<file path="config.mk">
export PLATFORM = ihp-sg13g2
export DESIGN_NAME = uart_time_sender
export DESIGN_NICKNAME = d
export VERILOG_FILES = /design/src/rtl/uart_time_sender.sv
export SDC_FILE = /design/constraint.sdc
export NUM_CORES = 1
export LEC_CHECK = 0
export ABC_AREA = 1
export CAP_MARGIN = 10
export CORE_ASPECT_RATIO = 0.9
export CORE_MARGIN = 20
export CORE_UTILIZATION = 56
export CTS_CLUSTER_DIAMETER = 150
export DETAILED_ROUTE_END_ITERATION = 8
export DONT_BUFFER_PORTS = 1
export MAX_ROUTING_LAYER = Metal4
export PLACE_DENSITY = 0.9
export RECOVER_POWER = 50
export SYNTH_ARGS = -nofsm -noshare
export SYNTH_HDL_FRONTEND = slang
export SYNTH_SLANG_ARGS = --single-unit
</file>
<file path="constraint.sdc">
create_clock -name clk -period 1 [get_ports clk]
set_input_delay 0.2 -clock clk [delete_from_list [all_inputs] [get_ports clk]]
set_output_delay 0.2 -clock clk [all_outputs]
set_load 0.005 [all_outputs]
</file>
<file path="src/rtl/uart_time_sender.sv">
// uart_time_sender: turns a BCD time snapshot into the ASCII line "HH:MM:SS\r\n" and
// streams it byte by byte through the UART transmit handshake, aborting on a missing tx_done.
module uart_time_sender #(
   parameter int DATA_WIDTH = 8,
   parameter int TO_CYCLES  = 200000
) (
   input  logic                  clk,
   input  logic                  reset,
   input  logic                  send,
   input  logic [23:0]           time_bcd,
   input  logic                  tx_done,
   output logic [DATA_WIDTH-1:0] tx_data,
   output logic                  tx_start,
   output logic                  busy,
   output logic                  done,
   output logic                  err
);

   localparam int CW = (TO_CYCLES > 1) ? $clog2(TO_CYCLES) : 1;
   localparam logic [CW-1:0] CNT_LAST = CW'(TO_CYCLES - 1);

   typedef enum logic [2:0] {
      S_IDLE,
      S_LOAD,
      S_START,
      S_WAIT,
      S_NEXT,
      S_FINISH
   } state_t;

   state_t                  state_q;
   logic [3:0]              idx_q;
   logic [23:0]             snap_q;
   logic [CW-1:0]           cnt_q;
   logic [DATA_WIDTH-1:0]   tx_data_q;
   logic                    tx_start_q;
   logic                    busy_q;
   logic                    done_q;
   logic                    err_q;
   logic [7:0]              byte_d;

   function automatic logic [7:0] to_ascii(input logic [3:0] digit);
      return (digit <= 4'd9) ? (8'h30 + {4'h0, digit}) : 8'h3F;
   endfunction

   always_comb begin
      byte_d = 8'h0A;
      case (idx_q)
         4'd0:    byte_d = to_ascii(snap_q[23:20]);
         4'd1:    byte_d = to_ascii(snap_q[19:16]);
         4'd2:    byte_d = 8'h3A;
         4'd3:    byte_d = to_ascii(snap_q[15:12]);
         4'd4:    byte_d = to_ascii(snap_q[11:8]);
         4'd5:    byte_d = 8'h3A;
         4'd6:    byte_d = to_ascii(snap_q[7:4]);
         4'd7:    byte_d = to_ascii(snap_q[3:0]);
         4'd8:    byte_d = 8'h0D;
         default: byte_d = 8'h0A;
      endcase
   end

   // tx_start and done are single-cycle pulses: cleared every cycle unless re-armed below.
   always_ff @(posedge clk) begin
      if (reset) begin
         state_q    <= S_IDLE;
         idx_q      <= '0;
         snap_q     <= '0;
         cnt_q      <= '0;
         tx_data_q  <= '0;
         tx_start_q <= 1'b0;
         busy_q     <= 1'b0;
         done_q     <= 1'b0;
         err_q      <= 1'b0;
      end else begin
         tx_start_q <= 1'b0;
         done_q     <= 1'b0;
         case (state_q)
            S_IDLE: begin
               if (send) begin
                  snap_q  <= time_bcd;
                  idx_q   <= '0;
                  err_q   <= 1'b0;
                  busy_q  <= 1'b1;
                  state_q <= S_LOAD;
               end
            end
            S_LOAD: begin
               tx_data_q  <= DATA_WIDTH'(byte_d);
               tx_start_q <= 1'b1;
               state_q    <= S_START;
            end
            S_START: begin
               cnt_q   <= '0;
               state_q <= S_WAIT;
            end
            S_WAIT: begin
               // Counter only advances below its terminal value, so it can never wrap.
               if (tx_done) begin
                  state_q <= S_NEXT;
               end else if (cnt_q == CNT_LAST) begin
                  err_q   <= 1'b1;
                  done_q  <= 1'b1;
                  state_q <= S_FINISH;
               end else begin
                  cnt_q <= cnt_q + 1'b1;
               end
            end
            S_NEXT: begin
               if (idx_q == 4'd9) begin
                  done_q  <= 1'b1;
                  state_q <= S_FINISH;
               end else begin
                  idx_q   <= idx_q + 4'd1;
                  state_q <= S_LOAD;
               end
            end
            S_FINISH: begin
               busy_q  <= 1'b0;
               state_q <= S_IDLE;
            end
            default: state_q <= S_IDLE;
         endcase
      end
   end

   assign tx_data  = tx_data_q;
   assign tx_start = tx_start_q;
   assign busy     = busy_q;
   assign done     = done_q;
   assign err      = err_q;

endmodule
</file>
<file path="ihp-sg13g2_excerpts/config.mk">
# From ihp-sg13g2/config.mk (excerpt)
# The design's config.mk overrides what is set with ?=.
export DONT_USE_CELLS += \
sg13g2_lgcp_1 \
sg13g2_sighold \
sg13g2_slgcp_1 \
sg13g2_dfrbp_2
export IO_PLACER_V ?= Metal2
export IO_PLACER_H ?= Metal3
export CORE_MARGIN ?= 17.5
export PLACE_DENSITY ?= 0.65
export MIN_ROUTING_LAYER    ?= Metal2
export MAX_ROUTING_LAYER    ?= Metal5
</file>
<file path="ihp-sg13g2_excerpts/tech.lef">
# From ihp-sg13g2/lef/sg13g2_tech.lef (excerpt)
LAYER Metal2
  TYPE ROUTING ;
  DIRECTION VERTICAL ;
  PITCH 0.48 ;
  WIDTH 0.20 ;
END Metal2
LAYER Metal3
  TYPE ROUTING ;
  DIRECTION HORIZONTAL ;
  PITCH 0.42 ;
  WIDTH 0.20 ;
END Metal3
LAYER Metal4
  TYPE ROUTING ;
  DIRECTION VERTICAL ;
  PITCH 0.48 ;
  WIDTH 0.20 ;
END Metal4
LAYER Metal5
  TYPE ROUTING ;
  DIRECTION HORIZONTAL ;
  PITCH 0.42 ;
  WIDTH 0.20 ;
END Metal5
# From ihp-sg13g2/lef/sg13g2_stdcell.lef (excerpt)
SITE CoreSite
  CLASS CORE ;
  SIZE 0.48 BY 3.78 ;
END CoreSite
</file>
<file path="ihp-sg13g2_excerpts/setRC.tcl">
# From ihp-sg13g2/setRC.tcl (excerpt)
# Resistance in kohm and capacitance in pF, per um of wire. Final timing uses extracted values instead.
set_layer_rc -layer Metal2 -resistance 2.53519E-03 -capacitance 1.69121E-04
set_layer_rc -layer Metal3 -resistance 1.54329E-03 -capacitance 1.82832E-04
set_layer_rc -layer Metal4 -resistance 6.31424E-04 -capacitance 1.66454E-04
set_layer_rc -layer Metal5 -resistance 6.84051E-04 -capacitance 8.57431E-05
set_wire_rc -signal -resistance 2.07259E-03 -capacitance 1.73072E-04
set_wire_rc -clock -resistance 2.48603E-03 -capacitance 1.44812E-04
</file>
<file path="ihp-sg13g2_excerpts/cells.lib">
/* Parts of the Liberty data used for synthesis and timing (excerpt, values as in the source). It
   holds, for a selection of cell families, the type with the most instances after synthesis of the
   first run. It also covers part of the worst setup path after layout of the first run. Some of
   that path's arcs have their delay table, with only the index points near the path's slews and
   loads. Everything else is left out. */
/* ihp-sg13g2/lib/sg13g2_stdcell_typ_1p20V_25C.lib */
library (sg13g2_stdcell_typ_1p20V_25C) {
  delay_model : table_lookup;
  capacitive_load_unit (1,pf);
  leakage_power_unit : "1pW";
  time_unit : "1ns";
  voltage_unit : "1V";
  input_threshold_pct_fall : 50;
  input_threshold_pct_rise : 50;
  nom_temperature : 25;
  nom_voltage : 1.2;
  output_threshold_pct_fall : 50;
  output_threshold_pct_rise : 50;
  slew_lower_threshold_pct_fall : 20;
  slew_lower_threshold_pct_rise : 20;
  slew_upper_threshold_pct_fall : 80;
  slew_upper_threshold_pct_rise : 80;
  operating_conditions (sg13g2_stdcell_typ_1p20V_25C) {
    process : 1;
    temperature : 25;
    voltage : 1.2;
  }
  lu_table_template (TIMING_DELAY_7x7ds1) {
    variable_1 : input_net_transition;
    variable_2 : total_output_net_capacitance;
  }
  cell (sg13g2_a21oi_1) {
    area : 9.072;
    cell_leakage_power : 114.477;
    pin (Y) {
      direction : "output";
      function : "!((A1*A2)+B1)";
    }
    pin (A1) {
      direction : "input";
      capacitance : 0.00301392;
      rise_capacitance : 0.00298592;
      fall_capacitance : 0.00304192;
    }
    pin (A2) {
      direction : "input";
      capacitance : 0.00304949;
      rise_capacitance : 0.00309582;
      fall_capacitance : 0.00300316;
    }
    pin (B1) {
      direction : "input";
      capacitance : 0.00287829;
      rise_capacitance : 0.0029488;
      fall_capacitance : 0.00280779;
    }
  }
  cell (sg13g2_buf_2) {
    area : 9.072;
    pin (X) {
      direction : "output";
      function : "A";
      timing () {
        related_pin : "A";
        timing_sense : positive_unate;
        timing_type : combinational;
        cell_rise (TIMING_DELAY_7x7ds1) {
          index_1 ("0.0186, 0.0966, 0.174");
          index_2 ("0.001, 0.0468, 0.078");
          values ( \
            "0.0560683, 0.126202, 0.169967", \
            "0.0935084, 0.164723, 0.20844", \
            "0.117733, 0.190429, 0.234213" \
          );
        }
      }
    }
    pin (A) {
      direction : "input";
      capacitance : 0.00261926;
      rise_capacitance : 0.002663;
      fall_capacitance : 0.00257552;
    }
  }
  cell (sg13g2_dfrbpq_1) {
    area : 48.9888;
    cell_leakage_power : 510.516;
    pin (Q) {
      direction : "output";
      function : "IQ";
      timing () {
        related_pin : "CLK";
        timing_sense : non_unate;
        timing_type : rising_edge;
        cell_rise (TIMING_DELAY_7x7ds1) {
          index_1 ("0.0186, 0.0966");
          index_2 ("0.001, 0.0234, 0.039");
          values ( \
            "0.156312, 0.221556, 0.264872", \
            "0.193883, 0.259702, 0.303134" \
          );
        }
      }
    }
    pin (CLK) {
      direction : "input";
      capacitance : 0.00276968;
      rise_capacitance : 0.00296935;
      fall_capacitance : 0.00253673;
    }
    pin (D) {
      direction : "input";
      capacitance : 0.00141962;
      rise_capacitance : 0.00140953;
      fall_capacitance : 0.00142972;
    }
    pin (RESET_B) {
      direction : "input";
      capacitance : 0.00508666;
      rise_capacitance : 0.00509659;
      fall_capacitance : 0.00507838;
    }
    ff (IQ,IQN) {
      clear : "RESET_B'";
      clocked_on : "CLK";
      next_state : "D";
    }
  }
  cell (sg13g2_inv_1) {
    area : 5.4432;
    cell_leakage_power : 63.0032;
    pin (Y) {
      direction : "output";
      function : "!(A)";
    }
    pin (A) {
      direction : "input";
      capacitance : 0.00286745;
      rise_capacitance : 0.0029192;
      fall_capacitance : 0.00281571;
    }
  }
  cell (sg13g2_inv_2) {
    area : 7.2576;
    pin (Y) {
      direction : "output";
      function : "!(A)";
      timing () {
        related_pin : "A";
        timing_sense : negative_unate;
        timing_type : combinational;
        cell_fall (TIMING_DELAY_7x7ds1) {
          index_1 ("0.0186, 0.0966");
          index_2 ("0.001, 0.0468, 0.078");
          values ( \
            "0.0173028, 0.0716669, 0.106156", \
            "0.0342181, 0.117249, 0.15504" \
          );
        }
      }
    }
    pin (A) {
      direction : "input";
      capacitance : 0.00567488;
      rise_capacitance : 0.0057764;
      fall_capacitance : 0.00557335;
    }
  }
  cell (sg13g2_nand3_1) {
    area : 9.072;
    pin (Y) {
      direction : "output";
      function : "!(A*B*C)";
      timing () {
        related_pin : "B";
        timing_sense : negative_unate;
        timing_type : combinational;
        cell_fall (TIMING_DELAY_7x7ds1) {
          index_1 ("0.0186, 0.0966, 0.174, 0.3294");
          index_2 ("0.001, 0.0234");
          values ( \
            "0.0533148, 0.188643", \
            "0.0793009, 0.223065", \
            "0.0964369, 0.254611", \
            "0.119542, 0.308527" \
          );
        }
      }
    }
    pin (A) {
      direction : "input";
      capacitance : 0.00287977;
      rise_capacitance : 0.00291574;
      fall_capacitance : 0.0028438;
    }
    pin (B) {
      direction : "input";
      capacitance : 0.00300949;
      rise_capacitance : 0.00311491;
      fall_capacitance : 0.00290407;
    }
    pin (C) {
      direction : "input";
      capacitance : 0.00297917;
      rise_capacitance : 0.00310025;
      fall_capacitance : 0.00285809;
    }
  }
  cell (sg13g2_nor3_2) {
    area : 16.3296;
    pin (Y) {
      direction : "output";
      function : "!(A+B+C)";
      timing () {
        related_pin : "B";
        timing_sense : negative_unate;
        timing_type : combinational;
        cell_rise (TIMING_DELAY_7x7ds1) {
          index_1 ("0.0186, 0.0966");
          index_2 ("0.001, 0.0468");
          values ( \
            "0.0646975, 0.269395", \
            "0.0892436, 0.298488" \
          );
        }
      }
      timing () {
        related_pin : "C";
        timing_sense : negative_unate;
        timing_type : combinational;
        cell_rise (TIMING_DELAY_7x7ds1) {
          index_1 ("0.0966, 0.174, 0.3294");
          index_2 ("0.001, 0.0468");
          values ( \
            "0.0695274, 0.282839", \
            "0.0837911, 0.313448", \
            "0.103388, 0.372808" \
          );
        }
      }
    }
    pin (A) {
      direction : "input";
      capacitance : 0.00575969;
      rise_capacitance : 0.00569391;
      fall_capacitance : 0.00582547;
    }
    pin (B) {
      direction : "input";
      capacitance : 0.0057518;
      rise_capacitance : 0.00575015;
      fall_capacitance : 0.00575344;
    }
    pin (C) {
      direction : "input";
      capacitance : 0.00557185;
      rise_capacitance : 0.00574315;
      fall_capacitance : 0.00540054;
    }
  }
}
</file>
# ---- Use of the excerpt's cells after synthesis of the first run
# cell_type n total_area_um2
set synth_cells_by_type {}
lappend synth_cells_by_type {inv_1 64 348.4}
lappend synth_cells_by_type {dfrbpq_1 58 2841.4}
lappend synth_cells_by_type {a21oi_1 55 499.0}
lappend synth_cells_by_type {nand3_1 12 108.9}
lappend synth_cells_by_type {nor3_2 4 65.3}
lappend synth_cells_by_type {inv_2 1 7.3}
lappend synth_cells_by_type {{types not in the excerpt (18)} 190 1611.0}
lappend synth_cells_by_type {total 384 5481.2}

# ---- Worst setup path after layout of the first run, arc by arc
# Loads are pin plus wire capacitance. Wire resistance can move a delay away from a plain table lookup.
dict set report layout_path_start {
  path_kind {register to register}
  launch_clock_arrival_ns 0.3318
}
# cell_type pins edges wire_delay_in_ns input_transition_ns fanout load_pF arc_delay_ns out_arrival_ns
set layout_path_arcs {}
lappend layout_path_arcs {dfrbpq_1 {CLK -> Q} {rise -> rise} 0.0000 0.0323 2 0.0174 0.2105 0.5423}
lappend layout_path_arcs {nand3_1 {B -> Y} {rise -> fall} 0.0003 0.0784 2 0.0135 0.1522 0.6947}
lappend layout_path_arcs {nor3_2 {C -> Y} {fall -> rise} 0.0002 0.1334 3 0.0195 0.1655 0.8604}
lappend layout_path_arcs {buf_2 {A -> X} {rise -> rise} 0.0003 0.1629 2 0.0174 0.1401 1.0008}
lappend layout_path_arcs {inv_2 {A -> Y} {rise -> fall} 0.0003 0.0501 2 0.0178 0.0481 1.0492}
lappend layout_path_arcs {nor3_2 {B -> Y} {fall -> rise} 0.0004 0.0378 2 0.0109 0.1151 1.1647}
lappend layout_path_arcs {nand3_1 {B -> Y} {rise -> fall} 0.0002 0.1156 3 0.0193 0.2035 1.3684}
lappend layout_path_arcs {nor2b_1 {A -> Y} {fall -> rise} 0.0003 0.1824 1 0.0048 0.0997 1.4683}
lappend layout_path_arcs {nor2b_1 {A -> Y} {rise -> fall} 0.0000 0.0829 1 0.0080 0.0618 1.5302}
lappend layout_path_arcs {nor2_1 {B -> Y} {fall -> rise} 0.0001 0.0424 1 0.0068 0.0779 1.6082}
dict set report layout_capture {
  arrival_time_ns 1.6082
  required_ns 1.2034
  slack_ns -0.4049
}

==> qor.json, run 1 <==
{
  "timing": {
    "finalSetupViolations": 55,
    "rsz0062_at_grt": "true",
    "post-route-period-util_pct": 140,
    "final_period_demand_of_the_worst_path_ns": 1.40,
    "final_worst_path_setup_slack_ns": -0.405,
    "tightestPinTransition_ns": 0.298,
    "timing.fmax_mhz": 712,
    "final_hold_viol_count": 11,
    "worst_slew_margin_rel_pct": 88.1,
    "clock-skew-final_ns": 0.00874,
    "slew_violations": 0,
    "drv_fanout": 1,
    "holdWs_ns": -0.0818
  },
  "setup_path": {
    "worst_path_largest_cell_delay_ns": 0.21,
    "worst-endpoint-required_ns": 1.20,
    "cp_data_arrival_time_ns": 1.61,
    "slowest_stage": "dfrbpq_1",
    "setup.reg_to_reg.worst_slack_ns": -0.40,
    "startpoint_type": "flip-flop",
    "timing.critical_path.buf_inv": 2,
    "timing.setup.critical_path_class": "reg2reg",
    "worst_r2r_startpoint": "cnt_q[4]",
    "crit_path_end_kind": "flip-flop",
    "r2r_cells": 9,
    "timing.critical_path.from": "cnt_q[4]",
    "path_delay_family": "simple AND/OR/NAND/NOR gates",
    "critical_path.cell_chain": "nand3_1 > nor3_2 > buf_2 > inv_2 > nor3_2 > nand3_1 > nor2b_1 > nor2b_1 > nor2_1",
    "cp_max_fo": 3,
    "cp.depth": 9,
    "worst_r2r_dst": "cnt_q[17]"
  },
  "routing": {
    "detailed_routed_wire_length_on_metal4_um": 3530,
    "detailedRoute.firstIterationViolations": 863,
    "vias": 4217,
    "postRouteAntennaNets": 0,
    "routed_wirelength_um": 20500,
    "route.detailed.drc": 0,
    "route.detailed.vias_per_inst": 7.02,
    "routed_wire_length_on_metal3_um": 8100,
    "route.layer.metal2.wl_um": 8830,
    "routed.top_layer": "Metal4",
    "detail_route.first_pass.iterations": 5,
    "wl_per_cell_um": 34.1
  },
  "global_routing": {
    "grt.overflow.total": 0,
    "initial_antenna_violation_count": 0,
    "grt_pass1_vias": 3439,
    "grt_pass1_wl_um": 24600,
    "largest_net_degree_at_the_start_of_global_routing": 17,
    "global_route.usage.total_pct": 16.1
  },
  "synthesis": {
    "syn-mean-instance-area_um2": 14.3,
    "post_synth_instance_area_um2": 5480,
    "synth-seq-cells": 58,
    "synth.mux.area_fraction_pct": 0,
    "synth-compound-area-share_pct": 17.4,
    "ys_seq_area_share_pct": 51.8,
    "main_combinational_cell_family_by_area_after_synthesis": "simple AND/OR/NAND/NOR gates",
    "yosys_warnings": 1,
    "distinct_cells_synth": 24,
    "synthSimpleGateAreaFrac_pct": 22.1,
    "syn_inst": 384,
    "synth_xor_xnor_area_share_pct": 0
  },
  "floorplanning": {
    "initial_utilization_pct": 58.3,
    "well_tap_count": 0,
    "ioPinCount": 40,
    "floorplan.die.height_um": 134,
    "core_area_um2": 9410,
    "standard_cell_rows": 24,
    "design.die.area_um2": 19300,
    "die_width_um": 144
  },
  "worst_hold_path": {
    "whs_endpoint": "cnt_q[16]",
    "hold_start": "reset",
    "worstHoldPathCells": 1,
    "min_path_type": "in2reg"
  },
  "clocking": {
    "tritoncts.num_buffers": 17,
    "path_clk_slew_ns": 0.04,
    "cts_sinks": 58,
    "h-tree-depth": 4,
    "worst_skew_pair.late_latency_ns": 0.34,
    "clock_tree.buffer_depth": 2,
    "cts_tree": "done",
    "cts_root_buf": "buf_4"
  },
  "layout": {
    "layout-drive-gt1-share_pct": 31.3,
    "fill_cells": 201,
    "seqCellArea_um2": 2870,
    "antenna_cells": 0,
    "fin_nets": 616,
    "area_delta_synth_final_pct": 53.0,
    "multiInputGateArea_um2": 2600,
    "fin_util_pct": 89.2
  },
  "placement": {
    "place.port_buffers": 0,
    "place.gp.congestion": 0.606,
    "place_hpwl_um": 8260
  },
  "flow_run": {
    "cap_violations": 0
  },
  "power_and_ir_drop": {
    "maximum_vdd_ir_drop_v": 0.00975,
    "p_per_area_nw_per_um2": 804,
    "power.leakage_nw": 159
  },
  "run_status": {
    "outcome": "finished with violations",
    "violations": "hold timing, fanout limit, setup timing"
  }
}
-- per-stage QoR --
stage | std cells | setup slack, ns | power [mW] | area, um2 | setup TNS [ns]
global placement | 516 | -0.0873 | 3.99 | 6540 | -1.96
finish | 601 | -0.405 | 6.74 | 8390 | -9.75
floorplan | 442 | -0.0711 | 3.81 | 5940 | -0.564
global route | 601 | -0.450 | 6.85 | 8390 | -11.93
detailed placement | 516 | -0.161 | 4.02 | 6540 | -5.66
CTS | 577 | -0.141 | 6.29 | 7760 | -2.73
-- state kept, by name (all words and copies together) (netlist names) --
name / count
busy: 1
tx_data: 5
tx_start: 1
cnt_q: 18
state_q: 3
done: 1
err: 1
snap_q: 24
idx_q: 4
-- report_power, final --
group          internal (mW)  switching (mW)
registers               3.38          0.0987
logic                  0.490           0.606
clock network           1.32           0.840
-- timing repair --
action / in CTS / in global routing
setup endpoints to repair: 53 / 56
gates resized for setup: 86 / 79
gates cloned: 0 / 0
hold endpoints to repair: 18 / 16
hold buffers: 6 / 4
setup buffers: 27 / 28
pin swaps: 31 / 45
-- cells in the final DEF (no fill, tap or decap), drive strengths merged, types with 2 or more instances in the layout --
master and n:
tiehi 58, nor3 21, dfrbpq 58, a21oi 55, nand3 12, nand2 32, nor4 5, a22oi 4
o21ai 44, dlygate4sd3 10, nand4 5, nor2b 9, nor2 55, tielo 2, buf 156, inv 71
-- cell type report --
cell class	count	area share (%)
Timing Repair Buffer	140	18.4
Multi-Input combinational cell	246	31.0
Clock buffer	26	5.45
Tie cell	60	5.19
Inverter	65	5.32
Sequential cell	58	34.2
Clock inverter	6	0.389
-- how the worst max path moves through the flow --
stage	endpoint	slack, ns
6_report	cnt_q[17]	-0.40
3_3_place_gp	cnt_q[9]	-0.09
2_1_floorplan	cnt_q[17]	-0.07
3_5_place_dp	snap_q[12]	-0.16
5_1_grt	cnt_q[17]	-0.45
4_1_cts	cnt_q[12]	-0.14
-- metal layers --
layer   global-route usage (%)  up-vias
Metal1                       -     1661
Metal2                    32.4     2002
Metal3                    15.1      554
Metal4                    1.16        0
Metal5                       -        -
-- Yosys cell counts, drive strengths merged --
library cell	n	area, um2
nand2b	1	9.07
and2	1	9.07
nand4	5	54.4
nor3	21	220
o21ai	44	399
a21oi	55	499
inv	65	356
buf	13	102
tielo	1	7.26
nor4	5	54.4
nand3	12	109
a22oi	4	43.4
nor2	55	417
nor2b	9	81.6
dfrbpq	58	2840
nand2	32	247
nand3b	1	12.7
tiehi	1	7.26
a21o	1	12.7
-- logic make-up after synthesis --
| family | count (synthesis) |
|---|---|
| compound gates | 104 |
| buf+inv | 78 |
| flops | 58 |
| other cells | 2 |
| simple gates | 142 |
No activity file was read; power rests on OpenSTA's default activity.
==> inputs of run 2 (changes only) <==
GPL_TIMING_DRIVEN = 0   (was not set)
==> qor.json, run 2 (synthesized netlist as in run 1, its figures left out) <==
{
  "power_and_ir_drop": {
    "power": {"value": 6.67, "unit": "mW", "change": "was 6.74 mW"},
    "p_seq_share": {"value": 52.3, "unit": "%", "change": "was 51.6%"},
    "power.internal": {"value": 5.17, "unit": "mW", "change": "was 5.20 mW"},
    "p_per_area": {"value": 830, "unit": "nW/um2", "change": "was 804 nW/um2"},
    "p_sw": {"value": 1.50, "unit": "mW", "change": "was 1.54 mW"},
    "maximum_vdd_ir_drop": {"value": 0.0118, "unit": "V", "change": "was 0.00975 V"},
    "comb_power_share": {"value": 15.7, "unit": "%", "change": "was 16.3%"},
    "clock_power_share": {"value": 32.0, "unit": "%", "change": "was 32.1%"},
    "switching_share": {"value": 22.5, "unit": "%", "change": "was 22.9%"},
    "power.leakage": {"value": 175, "unit": "nW", "change": "was 159 nW"}
  },
  "global_routing": {
    "initial_antenna_violation_count": {"value": 0, "change": "unchanged"},
    "grt_pass1_wl": {"value": 21300, "unit": "um", "change": "was 24600 um"},
    "largest_net_degree_at_the_start_of_global_routing": {"value": 17, "change": "unchanged"},
    "global_route.usage.total": {"value": 13.9, "unit": "%", "change": "was 16.1%"},
    "grt_pass1_vias": {"value": 3205, "change": "was 3439"},
    "grt.overflow.total": {"value": 0, "change": "unchanged"}
  },
  "timing": {
    "final_worst_path_setup_slack": {"value": -0.415, "unit": "ns", "change": "was -0.405 ns"},
    "drv_fanout": {"value": 1, "change": "unchanged"},
    "clock-skew-final": {"value": 0.00943, "unit": "ns", "change": "was 0.00874 ns"},
    "worst_slew_margin_rel": {"value": 86.7, "unit": "%", "change": "was 88.1%"},
    "tightestPinTransition": {"value": 0.333, "unit": "ns", "change": "was 0.298 ns"},
    "timing.fmax": {"value": 707, "unit": "MHz", "change": "was 712 MHz"},
    "final_period_demand_of_the_worst_path": {"value": 1.41, "unit": "ns", "change": "was 1.40 ns"},
    "slew_violations": {"value": 0, "change": "unchanged"},
    "rsz0062_at_grt": {"value": "true", "change": "unchanged"},
    "finalSetupViolations": {"value": 52, "change": "was 55"},
    "final_hold_viol_count": {"value": 0, "change": "was 11"},
    "post-route-period-util": {"value": 141, "unit": "%", "change": "was 140%"},
    "holdWs": {"value": 0.0107, "unit": "ns", "change": "was -0.0818 ns"}
  },
  "setup_path": {
    "timing.setup.critical_path_class": {"value": "reg2reg", "change": "unchanged"},
    "cp_data_arrival_time": {"value": 1.62, "unit": "ns", "change": "was 1.61 ns"},
    "crit_path_end_kind": {"value": "flip-flop", "change": "unchanged"},
    "critical_path.cell_chain": {"value": "nand2_2 > nor3_2 > buf_2 > buf_8 > inv_4 > nor3_2 > nand3_1 > nor2b_1 > nor2b_1 > nor2_1", "change": "was nand3_1 > nor3_2 > buf_2 > inv_2 > nor3_2 > nand3_1 > nor2b_1 > nor2b_1 > nor2_1"},
    "worst_path_largest_cell_delay": {"value": 0.25, "unit": "ns", "change": "was 0.21 ns"},
    "cp_max_fo": {"value": 3, "change": "unchanged"},
    "startpoint_type": {"value": "flip-flop", "change": "unchanged"},
    "worst-endpoint-required": {"value": 1.21, "unit": "ns", "change": "was 1.20 ns"},
    "slowest_stage": {"value": "dfrbpq_1", "change": "unchanged"}
  },
  "floorplanning": {
    "die_width": {"value": 144, "unit": "um", "change": "unchanged"},
    "standard_cell_rows": {"value": 24, "change": "unchanged"},
    "well_tap_count": {"value": 0, "change": "unchanged"},
    "floorplan.die.height": {"value": 134, "unit": "um", "change": "unchanged"},
    "ioPinCount": {"value": 40, "change": "unchanged"},
    "initial_utilization": {"value": 58.3, "unit": "%", "change": "unchanged"},
    "core_area": {"value": 9410, "unit": "um2", "change": "unchanged"},
    "design.die.area": {"value": 19300, "unit": "um2", "change": "unchanged"}
  },
  "routing": {
    "routed_wire_length_on_metal3": {"value": 7210, "unit": "um", "change": "was 8100 um"},
    "route.detailed.vias_per_inst": {"value": 6.96, "change": "was 7.02"},
    "postRouteAntennaNets": {"value": 0, "change": "unchanged"},
    "detail_route.first_pass.iterations": {"value": 5, "change": "unchanged"},
    "route.layer.metal2.wl": {"value": 8410, "unit": "um", "change": "was 8830 um"},
    "routed_wirelength": {"value": 18800, "unit": "um", "change": "was 20500 um"},
    "vias": {"value": 3917, "change": "was 4217"},
    "wl_per_cell": {"value": 33.3, "unit": "um", "change": "was 34.1 um"},
    "detailed_routed_wire_length_on_metal4": {"value": 3150, "unit": "um", "change": "was 3530 um"},
    "route.detailed.drc": {"value": 0, "change": "unchanged"},
    "detailedRoute.firstIterationViolations": {"value": 549, "change": "was 863"}
  },
  "run_status": {
    "outcome": {"value": "finished with violations", "change": "unchanged"},
    "violations": {"value": "fanout limit, setup timing", "change": "was hold timing, fanout limit, setup timing"}
  },
  "clocking": {
    "path_clk_slew": {"value": 0.04, "unit": "ns", "change": "about the same"},
    "h-tree-depth": {"value": 4, "change": "unchanged"},
    "clock_tree.buffer_depth": {"value": 2, "change": "unchanged"},
    "worst_skew_pair.late_latency": {"value": 0.34, "unit": "ns", "change": "about the same"},
    "cts_sinks": {"value": 58, "change": "unchanged"},
    "cts_tree": {"value": "done", "change": "unchanged"},
    "cts_root_buf": {"value": "buf_4", "change": "unchanged"},
    "tritoncts.num_buffers": {"value": 17, "change": "unchanged"}
  },
  "placement": {
    "dpl-instance-area": {"value": 6010, "unit": "um2", "change": "was 6540 um2"},
    "place_hpwl": {"value": 7780, "unit": "um", "change": "was 8260 um"},
    "place.port_buffers": {"value": 0, "change": "unchanged"},
    "place.gp.congestion": {"value": 0.610, "change": "was 0.606"},
    "post-place-cells": {"value": 452, "change": "was 516"}
  },
  "layout": {
    "antenna_cells": {"value": 0, "change": "unchanged"},
    "final_cell_area": {"value": 8030, "unit": "um2", "change": "was 8390 um2"},
    "top_register": {"value": "snap_q", "change": "unchanged"},
    "multiInputGateArea": {"value": 2550, "unit": "um2", "change": "was 2600 um2"},
    "finish.cell_count_without_fillers": {"value": 563, "change": "was 601"},
    "mostFrequentLayoutCell": {"value": "buf_1", "change": "unchanged"},
    "layout-drive-gt1-share": {"value": 31.6, "unit": "%", "change": "was 31.3%"},
    "mostFrequentLayoutCells": {"value": "63 x buf_1, 58 x tiehi, 49 x inv_1", "change": "was 103 x buf_1, 58 x tiehi, 49 x inv_1"},
    "largest_register_ffs": {"value": 24, "change": "unchanged"},
    "fin_nets": {"value": 578, "change": "was 616"},
    "fin_util": {"value": 85.4, "unit": "%", "change": "was 89.2%"},
    "seqCellArea": {"value": 2870, "unit": "um2", "change": "unchanged"},
    "fill_cells": {"value": 226, "change": "was 201"},
    "area_delta_synth_final": {"value": 46.5, "unit": "%", "change": "was 53.0%"}
  },
  "worst_hold_path": {
    "min_path_type": {"value": "in2reg", "change": "unchanged"}
  },
  "flow_run": {
    "cap_violations": {"value": 0, "change": "unchanged"}
  }
}
## run 2: routing by layer
| layer | track usage, % | vias up | part of all wire, % |
|---|---|---|---|
| Metal1 | - | 1591 | - |
| Metal2 | 27.2 | 1832 | 45 |
| Metal3 | 13.5 | 494 | 38 |
| Metal4 | 1.23 | 0 | 17 |
| Metal5 | - | - | 0 |
## run 2: worst paths after layout
kind                              startpoint    endpoint  slack [ns]  cells past startpoint
worst min-delay path            time_bcd[11]  snap_q[11]        0.01                      2
worst max-delay path                cnt_q[1]   cnt_q[17]       -0.41                     10
worst min register to register      cnt_q[4]    cnt_q[4]        0.29                      2
worst max register to register      cnt_q[1]   cnt_q[17]       -0.41                     10
## run 2: area by class of cell
class | count | area share, %
flip-flops and latches | 58 | 35.7
multi-input cells | 246 | 31.7
repair buffers | 91 | 14.2
clock buffers | 26 | 5.69
tie cells | 60 | 5.42
inverters | 65 | 5.26
plain buffers | 11 | 1.58
clock inverters | 6 | 0.407
## run 2: through the flow
stage               TNS (ns)  setup slack, ns
floorplan             -0.564          -0.0711
global placement       -8.83           -0.274
detailed placement    -11.39           -0.401
CTS                    -3.83           -0.189
global route          -10.88           -0.479
finish                 -9.33           -0.415
## run 2: timing repair
| action | 4_1_cts | 5_1_grt |
|---|---|---|
| gates resized for setup | 55 | 122 |
| hold buffers | 7 | 4 |
| setup buffers | 40 | 37 |
| pin swaps | 25 | 42 |
| setup endpoints to repair | 54 | 54 |
| hold endpoints to repair | 8 | 4 |
## run 2: critical path, delay by kind of cell (launching register included)
family	cells	cell delay (ns)
simple gates	7	0.79
buf+inv	3	0.26
flops	1	0.25
## run 2: power groups by stage
stage          Combinational [mW]  Sequential, mW  Clock (mW)
3_5_place_dp                0.475            3.49           0
4_1_cts                     0.605            3.46        2.05
2_1_floorplan               0.359            3.45           0
5_1_grt                      1.09            3.50        2.22
3_3_place_gp                0.440            3.48           0
6_report                     1.05            3.49        2.13
==> inputs of run 3 (changes only) <==
CORE_MARGIN = not set   (was 20)
RECOVER_POWER = not set   (was 50)
==> qor.json, run 3 (synthesized netlist as in run 1, its figures left out) <==
{
  "run_status": {
    "outcome": {"value": "finished with violations", "change": "unchanged"},
    "violations": {"value": "fanout limit, setup timing", "change": "unchanged"}
  },
  "timing": {
    "holdWs": {"value": 0.0133, "unit": "ns", "change": "was 0.0107 ns"},
    "final_period_demand_of_the_worst_path": {"value": 1.36, "unit": "ns", "change": "was 1.41 ns"},
    "final_hold_viol_count": {"value": 0, "change": "unchanged"},
    "clock-skew-final": {"value": 0.00616, "unit": "ns", "change": "was 0.00943 ns"},
    "worst_slew_margin_rel": {"value": 90.4, "unit": "%", "change": "was 86.7%"},
    "slew_violations": {"value": 0, "change": "unchanged"},
    "tightestPinTransition": {"value": 0.240, "unit": "ns", "change": "was 0.333 ns"},
    "final_worst_path_setup_slack": {"value": -0.356, "unit": "ns", "change": "was -0.415 ns"},
    "drv_fanout": {"value": 1, "change": "unchanged"},
    "finalSetupViolations": {"value": 56, "change": "was 52"},
    "rsz0062_at_grt": {"value": "true", "change": "unchanged"},
    "post-route-period-util": {"value": 136, "unit": "%", "change": "was 141%"},
    "timing.fmax": {"value": 737, "unit": "MHz", "change": "was 707 MHz"}
  },
  "routing": {
    "wl_per_cell": {"value": 32.3, "unit": "um", "change": "was 33.3 um"},
    "detailedRoute.firstIterationViolations": {"value": 623, "change": "was 549"},
    "postRouteAntennaNets": {"value": 0, "change": "unchanged"},
    "route.detailed.drc": {"value": 0, "change": "unchanged"},
    "route.detailed.vias_per_inst": {"value": 6.88, "change": "was 6.96"},
    "routed_wirelength": {"value": 17700, "unit": "um", "change": "was 18800 um"},
    "detail_route.first_pass.iterations": {"value": 5, "change": "unchanged"},
    "vias": {"value": 3764, "change": "was 3917"}
  },
  "clocking": {
    "clock_tree.buffer_depth": {"value": 2, "change": "unchanged"},
    "worst_skew_pair.late_latency": {"value": 0.33, "unit": "ns", "change": "was 0.34 ns"},
    "cts_sinks": {"value": 58, "change": "unchanged"},
    "path_clk_slew": {"value": 0.04, "unit": "ns", "change": "about the same"},
    "tritoncts.num_buffers": {"value": 17, "change": "unchanged"},
    "h-tree-depth": {"value": 4, "change": "unchanged"},
    "cts_tree": {"value": "done", "change": "unchanged"},
    "cts_root_buf": {"value": "buf_4", "change": "unchanged"}
  },
  "layout": {
    "mostFrequentLayoutCells": {"value": "60 x buf_1, 58 x tiehi, 57 x inv_1", "change": "was 63 x buf_1, 58 x tiehi, 49 x inv_1"},
    "fill_cells": {"value": 280, "change": "was 226"},
    "multiInputGateArea": {"value": 2420, "unit": "um2", "change": "was 2550 um2"},
    "mostFrequentLayoutCell": {"value": "buf_1", "change": "unchanged"},
    "top_register": {"value": "snap_q", "change": "unchanged"},
    "seqCellArea": {"value": 2860, "unit": "um2", "change": "was 2870 um2"},
    "fin_util": {"value": 81.7, "unit": "%", "change": "was 85.4%"},
    "layout-drive-gt1-share": {"value": 23.0, "unit": "%", "change": "was 31.6%"},
    "antenna_cells": {"value": 0, "change": "unchanged"},
    "largest_register_ffs": {"value": 24, "change": "unchanged"},
    "area_delta_synth_final": {"value": 40.2, "unit": "%", "change": "was 46.5%"},
    "fin_nets": {"value": 562, "change": "was 578"}
  },
  "floorplanning": {
    "initial_utilization": {"value": 58.3, "unit": "%", "change": "unchanged"},
    "well_tap_count": {"value": 0, "change": "unchanged"},
    "ioPinCount": {"value": 40, "change": "unchanged"},
    "core_area": {"value": 9410, "unit": "um2", "change": "unchanged"},
    "floorplan.die.height": {"value": 129, "unit": "um", "change": "was 134 um"},
    "die_width": {"value": 139, "unit": "um", "change": "was 144 um"},
    "standard_cell_rows": {"value": 24, "change": "unchanged"},
    "design.die.area": {"value": 17900, "unit": "um2", "change": "was 19300 um2"}
  },
  "worst_hold_path": {
    "min_path_type": {"value": "in2reg", "change": "unchanged"}
  },
  "global_routing": {
    "initial_antenna_violation_count": {"value": 0, "change": "unchanged"},
    "global_route.usage.total": {"value": 14.9, "unit": "%", "change": "was 13.9%"},
    "grt.overflow.total": {"value": 0, "change": "unchanged"},
    "grt_pass1_wl": {"value": 20800, "unit": "um", "change": "was 21300 um"},
    "largest_net_degree_at_the_start_of_global_routing": {"value": 17, "change": "unchanged"},
    "grt_pass1_vias": {"value": 3158, "change": "was 3205"}
  },
  "power_and_ir_drop": {
    "p_per_area": {"value": 854, "unit": "nW/um2", "change": "was 830 nW/um2"},
    "maximum_vdd_ir_drop": {"value": 0.0156, "unit": "V", "change": "was 0.0118 V"},
    "power.leakage": {"value": 184, "unit": "nW", "change": "was 175 nW"}
  },
  "flow_run": {
    "cap_violations": {"value": 0, "change": "unchanged"}
  },
  "setup_path": {
    "cp_max_fo": {"value": 5, "change": "was 3"},
    "timing.setup.critical_path_class": {"value": "reg2reg", "change": "unchanged"},
    "worst_path_largest_cell_delay": {"value": 0.23, "unit": "ns", "change": "was 0.25 ns"},
    "critical_path.cell_chain": {"value": "buf_1 > nor2_1 > nand2_1 > nor2_2 > nor2_2 > nor2_1 > a21oi_1 > a22oi_1 > nor2_1", "change": "was nand2_2 > nor3_2 > buf_2 > buf_8 > inv_4 > nor3_2 > nand3_1 > nor2b_1 > nor2b_1 > nor2_1"},
    "startpoint_type": {"value": "flip-flop", "change": "unchanged"},
    "worst-endpoint-required": {"value": 1.21, "unit": "ns", "change": "about the same"},
    "critPathMostFrequentCell": "nor2_1",
    "cp_data_arrival_time": {"value": 1.57, "unit": "ns", "change": "was 1.62 ns"},
    "slowest_stage": {"value": "dfrbpq_2", "change": "was dfrbpq_1"},
    "crit_path_end_kind": {"value": "flip-flop", "change": "unchanged"}
  },
  "placement": {
    "place.port_buffers": {"value": 0, "change": "unchanged"},
    "place_hpwl": {"value": 8020, "unit": "um", "change": "was 7780 um"},
    "place.gp.congestion": {"value": 0.571, "change": "was 0.610"}
  }
}
==> run 3: cell types whose count changed in the layout (fill, tap and decap cells not counted), sizes merged <==
cell / delta
buf: -17
dlygate4sd3: +1
==> run 3: power by group <==
group	internal, mW	switching (mW)
sequential	3.38	0.0995
combinational	0.426	0.537
clock	1.32	0.797
total	5.13	1.43
==> run 3: per-layer routing <==
metal   routed length [um]  part of all wire, %  vias up  track usage (%)
Metal1                   -                    -     1563                -
Metal2                8020                   45     1737             30.2
Metal3                6330                   36      464             13.5
Metal4                3320                   19        0             1.41
Metal5                   0                    0        -                -
==> run 3: timing repair <==
action	in CTS	in global routing
hold buffers	6	6
hold endpoints to repair	7	6
pin swaps	21	26
resized for setup	55	55
setup buffers	44	18
setup endpoints to repair	53	54
==> run 3: path summary, 6_finish.rpt <==
kind | depth (start not counted) | endpoint | from | slack, ns
worst max-delay path | 9 | idx_q[3] | state_q[0] | -0.36
worst min-delay path | 2 | snap_q[7] | time_bcd[7] | 0.01
worst max register to register | 9 | idx_q[3] | state_q[0] | -0.36
worst min register to register | 2 | snap_q[21] | snap_q[21] | 0.32
==> run 3: critical path: cells and delay by family, from the launching register on <==
family                 cells  cell delay [ns]
AND/OR/NAND/NOR            6             0.70
flip-flops                 1             0.23
buffers and inverters      1             0.09
AO/OA/AOI/OAI              2             0.22
==> run 3: per-stage QoR <==
stage	power (mW)	TNS, ns	cell area [um2]	std cells	setup slack (ns)
2_1_floorplan	3.81	-0.564	5940	442	-0.0711
3_3_place_gp	3.91	-8.69	5940	442	-0.266
3_5_place_dp	3.96	-13.70	6010	452	-0.452
4_1_cts	6.17	-3.79	7160	531	-0.213
5_1_grt	6.72	-11.94	7690	547	-0.409
6_report	6.56	-10.15	7690	547	-0.356
==> run 3: layout make-up <==
type	instances	area share (%)
inverters	65	5.12
flip-flops and latches	58	37.2
plain buffers	13	2.31
repair buffers	73	11.9
clock inverters	6	0.425
multi-input cells	246	31.4
clock buffers	26	5.95
tie cells	60	5.67
